==> src/rtl/dmem_arb_pkg.sv <==
// Shared constants and helpers for the data-memory arbiter.
// Owner encoding is used for both the round-robin pointer and the read-response tag.
package dmem_arb_pkg;

  localparam int DMEM_ADDR_W = 10;
  localparam int DMEM_DATA_W = 32;

  localparam logic OWN_CORE = 1'b0;
  localparam logic OWN_HOST = 1'b1;

  // req/gnt bit 0 is the core, bit 1 is the host; contention goes to the side not named by last
  function automatic logic [1:0] rr_grant2(input logic [1:0] req, input logic last);
    logic [1:0] gnt;
    gnt = req;
    if (req == 2'b11) begin
      gnt = (last == OWN_CORE) ? 2'b10 : 2'b01;
    end
    return gnt;
  endfunction

endpackage

==> src/rtl/dmem_arbiter.sv <==
// Two-port (core/host) arbiter in front of a single-port 1-cycle-latency data memory.
// Round-robin by default; define DMEM_ARB_CORE_PRIO_EN for fixed core priority.
module dmem_arbiter
  import dmem_arb_pkg::*;
#(
  parameter int ADDR_W = DMEM_ADDR_W,
  parameter int DATA_W = DMEM_DATA_W
) (
  input  logic              clk,
  input  logic              reset,

  input  logic              c_req,
  input  logic              c_we,
  input  logic [ADDR_W-1:0] c_addr,
  input  logic [DATA_W-1:0] c_wdata,
  output logic              c_gnt,
  output logic              c_stall,
  output logic              c_rvalid,
  output logic [DATA_W-1:0] c_rdata,

  input  logic              h_req,
  input  logic              h_we,
  input  logic [ADDR_W-1:0] h_addr,
  input  logic [DATA_W-1:0] h_wdata,
  output logic              h_gnt,
  output logic              h_rvalid,
  output logic [DATA_W-1:0] h_rdata,

  output logic              m_en,
  output logic              m_we,
  output logic [ADDR_W-1:0] m_addr,
  output logic [DATA_W-1:0] m_wdata,
  input  logic [DATA_W-1:0] m_rdata
);

  logic [1:0] gnt;
  logic       rd_pend;
  logic       rd_owner;

`ifdef DMEM_ARB_CORE_PRIO_EN
  always_comb begin
    gnt = 2'b00;
    if (reset) begin
      gnt = {h_req & ~c_req, c_req};
    end
  end
`else
  logic last_gnt;

  // Grants are held low while reset is asserted even though requests may be present
  always_comb begin
    gnt = 2'b00;
    if (reset) begin
      gnt = rr_grant2({h_req, c_req}, last_gnt);
    end
  end

  always_ff @(posedge clk or negedge reset) begin
    if (!reset) begin
      last_gnt <= OWN_HOST;
    end else if (gnt[0]) begin
      last_gnt <= OWN_CORE;
    end else if (gnt[1]) begin
      last_gnt <= OWN_HOST;
    end
  end
`endif

  assign c_gnt   = gnt[0];
  assign h_gnt   = gnt[1];
  assign c_stall = c_req & ~gnt[0];
  assign m_en    = gnt[0] | gnt[1];

  always_comb begin
    m_we    = 1'b0;
    m_addr  = '0;
    m_wdata = '0;
    if (gnt[0]) begin
      m_we    = c_we;
      m_addr  = c_addr;
      m_wdata = c_wdata;
    end else if (gnt[1]) begin
      m_we    = h_we;
      m_addr  = h_addr;
      m_wdata = h_wdata;
    end
  end

  // Tag each read with its owner so the response lands on the right port next cycle
  always_ff @(posedge clk or negedge reset) begin
    if (!reset) begin
      rd_pend  <= 1'b0;
      rd_owner <= OWN_CORE;
    end else begin
      rd_pend <= m_en & ~m_we;
      if (m_en & ~m_we) begin
        rd_owner <= gnt[1] ? OWN_HOST : OWN_CORE;
      end
    end
  end

  assign c_rvalid = rd_pend & (rd_owner == OWN_CORE);
  assign h_rvalid = rd_pend & (rd_owner == OWN_HOST);
  assign c_rdata  = m_rdata;
  assign h_rdata  = m_rdata;

endmodule

==> config.mk <==
export PLATFORM = ihp-sg13g2
export DESIGN_NAME = dmem_arbiter
export DESIGN_NICKNAME = d
export VERILOG_FILES = /design/src/rtl/dmem_arb_pkg.sv /design/src/rtl/dmem_arbiter.sv
export SDC_FILE = /design/constraint.sdc
export NUM_CORES = 1
export LEC_CHECK = 0
export BUFFER_PORTS_ARGS = -buffer_cell sg13g2_buf_2
export CAP_MARGIN = 30
export CELL_PAD_IN_SITES_DETAIL_PLACEMENT = 0
export CELL_PAD_IN_SITES_GLOBAL_PLACEMENT = 1
export CORE_ASPECT_RATIO = 0.75
export CORE_MARGIN = 20
export CORE_UTILIZATION = 18
export CTS_CLUSTER_DIAMETER = 80
export CTS_CLUSTER_SIZE = 8
export DETAILED_ROUTE_END_ITERATION = 10
export GPL_TIMING_DRIVEN = 0
export PLACE_DENSITY = 0.93
export SLEW_MARGIN = 20
export SYNTH_ARGS = -nofsm -noshare
export SYNTH_HDL_FRONTEND = slang
export SYNTH_SLANG_ARGS = --single-unit
==> constraint.sdc <==
create_clock -name clk -period 2 [get_ports clk]
set_input_delay 0.3 -clock clk [delete_from_list [all_inputs] [get_ports clk]]
set_output_delay 0.3 -clock clk [all_outputs]
set_load 0.05 [all_outputs]
==> results.md <==
* FF+latch count, synth at 3
* Max transition margin at 0.929
* Final Hold Viols at 0
* Nets@finish at 573
* H-tree depth at 1
* Most Crowded Layer GR: Metal2
* Metal3 wire len at 4.95 mm
* Tap Cells at 0
* Max Clk Rate at 581 MHz
* Starting DRT DRC Count at 48
* CTS clk-pin slew, worst paths at 0.03 ns
* Post-DP HPWL at 10.6 mm
* Layout cell share with drive strength beyond 1 at 0.496
* Metal4 usage at 0
* # fillers at 814
* Cell Area, Synth at 2120 µm²
* Synth Area per Inst at 9.23 µm²
* Post-CTS Hold Fix Bufs at 0
* Critical Path AT at 1.42 ns
* Total Wirelength at 11.5 mm
* Grt ovf at 0
* Port Buf Inserts at 202
* Full die area at 22200 µm²
* Final setup vio count at 0
* Metal2 GRT Util at 0.162
* Height of the die at 134 µm
* Design area at 4110 µm²
* Synth Net Count at 352
* Core area at 11300 µm²
* Worst VDD drop at 0.00159 V
* Largest net degree at the start of global routing at 9
* Startpoint Class: input pin
* Tcrit/Tclk final at 0.860
* Clock tree buffer depth at 2
* First-pass GRT wire length at 15.8 mm
* Clk sinks at 3
* CTS tree: built
* Layout area overhead at 93.4%
* Routed WL per cell at 25.5 µm
* Placed inst area at 4060 µm²
* Ports at 235
* Number of global-route vias before repair at 2083
* Vias/cell at 4.38
* Site row count at 24
* Slowest CP cell: buf_1
* Clk root buf: buf_4
* CP Max Fanout at 8
* Max-cap violations at 0
* Cell Pwr Density at 174 nW/µm²
* Crit path kind: input pin to output port
* Final antenna-violating net count at 0
* Data required, critical path at 1.70 ns
* Worst path max stage delay at 0.17 ns
* Metal2 Wirelength at 6.52 mm
* Die X at 165 µm
* Drt drc at 0
* CP dominant cell by count: buf_2
* Total number of vias at 1972
* Number of diodes at 0
* Max-fanout violation count at 0
* DR pass1 iterations at 4
* Routed length on Metal4 at 20 µm
* Outcome: complete, no violations
* Mapped Cells at 230
* Library cells used by synthesis at 20
* Yosys warnings at 1
* Setup bufs post-CTS at 0
* Worst setup EP type: output port
* Initial antenna violation count at 0
* Final Max Tran Viols at 0
* Clock Latency Late Sink at 0.15 ns
* Measured slew at the worst slew-check pin at 0.177 ns
* Worst Hold Class: flip-flop to flip-flop
* Metal3 Use GR at 0.103
* Register area share after synthesis at 0.0692
* Crit path time final at 1.72 ns
* RSZ-0062 raised after global routing: no
* P_leak at 473 nW
* Final TNS setup at 0 ns
* Gpl congestion at 0.633
* Worst Skew at 0.00111 ns
* CTS Buf Count at 3
* GRT Util Overall at 0.0645
* Post_cts resized at 0
* Starting Density at 0.188
* Crit path cell chain: buf_2 -> and2_1 -> buf_8 -> buf_1 -> buf_2 -> buf_1 -> nand3_1 -> o21ai_1 -> buf_2
per-layer routing:
metal | share of wire | up-vias
Metal5 | 0 | -
Metal3 | 0.43 | 9
Metal1 | - | 1102
Metal4 | 0.0017 | 0
Metal2 | 0.57 | 861
power breakdown:
group | switching, mW | internal, mW
logic | 0.350 | 0.191
clock network | 0.0222 | 0.0559
registers | 0.00442 | 0.0904
flip-flops by register name (all words and copies together), names as in the netlist:
| name | cells |
|---|---|
| rd_pend | 1 |
| rd_owner | 1 |
| last_gnt | 1 |
critical path: cells and delay by family:
kind / cells / cell delay (ns)
buffers and inverters: 6 / 0.80
AND/OR/NAND/NOR: 2 / 0.25
AO/OA/AOI/OAI: 1 / 0.06
cells in the mapped netlist:
cell type,number,share of area
buf_1,64,0.22
inv_1,46,0.12
o21ai_1,43,0.18
nand3_1,42,0.18
buf_2,9,0.038
buf_16,4,0.085
and2_1,3,0.013
dfrbpq_1,3,0.069
nor3_1,3,0.013
buf_8,2,0.022
or2_1,2,0.0085
a21o_1,1,0.0060
a21oi_1,1,0.0043
and3_1,1,0.0060
mux2_2,1,0.0094
nand2_1,1,0.0034
nand2_2,1,0.0051
nand3b_1,1,0.0060
nor2b_1,1,0.0043
nor2b_2,1,0.0060
logic make-up after synthesis:
kind of cell	after synthesis	share of synthesized area
AOI/OAI and AO/OA	45	0.194
buffers and inverters	125	0.483
DFF	3	0.0692
muxes	1	0.00940
and+or+nand+nor	56	0.244
layout by cell type (no fill, tap or decap), drive strengths merged, types with 2 or more instances in the layout:
| master | count |
|---|---|
| inv | 47 |
| and2 | 3 |
| nor2b | 2 |
| nand3 | 42 |
| nor3 | 3 |
| buf | 298 |
| or2 | 2 |
| o21ai | 43 |
| nand2 | 2 |
| dfrbpq | 3 |
area by class of cell:
class,instances,area (µm²),area share
Buffer,79,775,0.189
Timing Repair Buffer,216,1930,0.471
Sequential cell,3,147,0.0358
Clock buffer,3,43.5,0.0106
Multi-Input combinational cell,102,951,0.232
Clock inverter,1,5.44,0.00133
Inverter,46,250,0.0610
worst paths after layout:
path                                 startpoint                   end  slack, ns  cells after the start
max                                       reset           m_wdata[28]       0.28                      9
min                        rd_owner$_DFFE_PN0P_  rd_owner$_DFFE_PN0P_       0.34                      1
max reg2reg                last_gnt$_DFFE_PN1P_     rd_pend$_DFF_PN0_       1.13                      5
min reg2reg                rd_owner$_DFFE_PN0P_  rd_owner$_DFFE_PN0P_       0.34                      1
max in group asynchronous                 reset     rd_pend$_DFF_PN0_       1.61                      1
min in group asynchronous                 reset  last_gnt$_DFFE_PN1P_       0.37                      1
through the flow:
| step | cells | util | worst slack (ns) | power (mW) | hold slack [ns] |
|---|---|---|---|---|---|
| after floorplan | 230 | - | 0.634 | 0.447 | 0.300 |
| after global placement | 432 | 0.349 | 0.603 | 0.627 | 0.315 |
| after detailed placement | 446 | 0.358 | 0.257 | 0.640 | 0.340 |
| after CTS | 450 | 0.363 | 0.256 | 0.720 | 0.349 |
| after global routing | 450 | 0.363 | 0.154 | 0.750 | 0.357 |
| final | 450 | 0.363 | 0.280 | 0.714 | 0.343 |
Power figures use the tool's default switching activity.
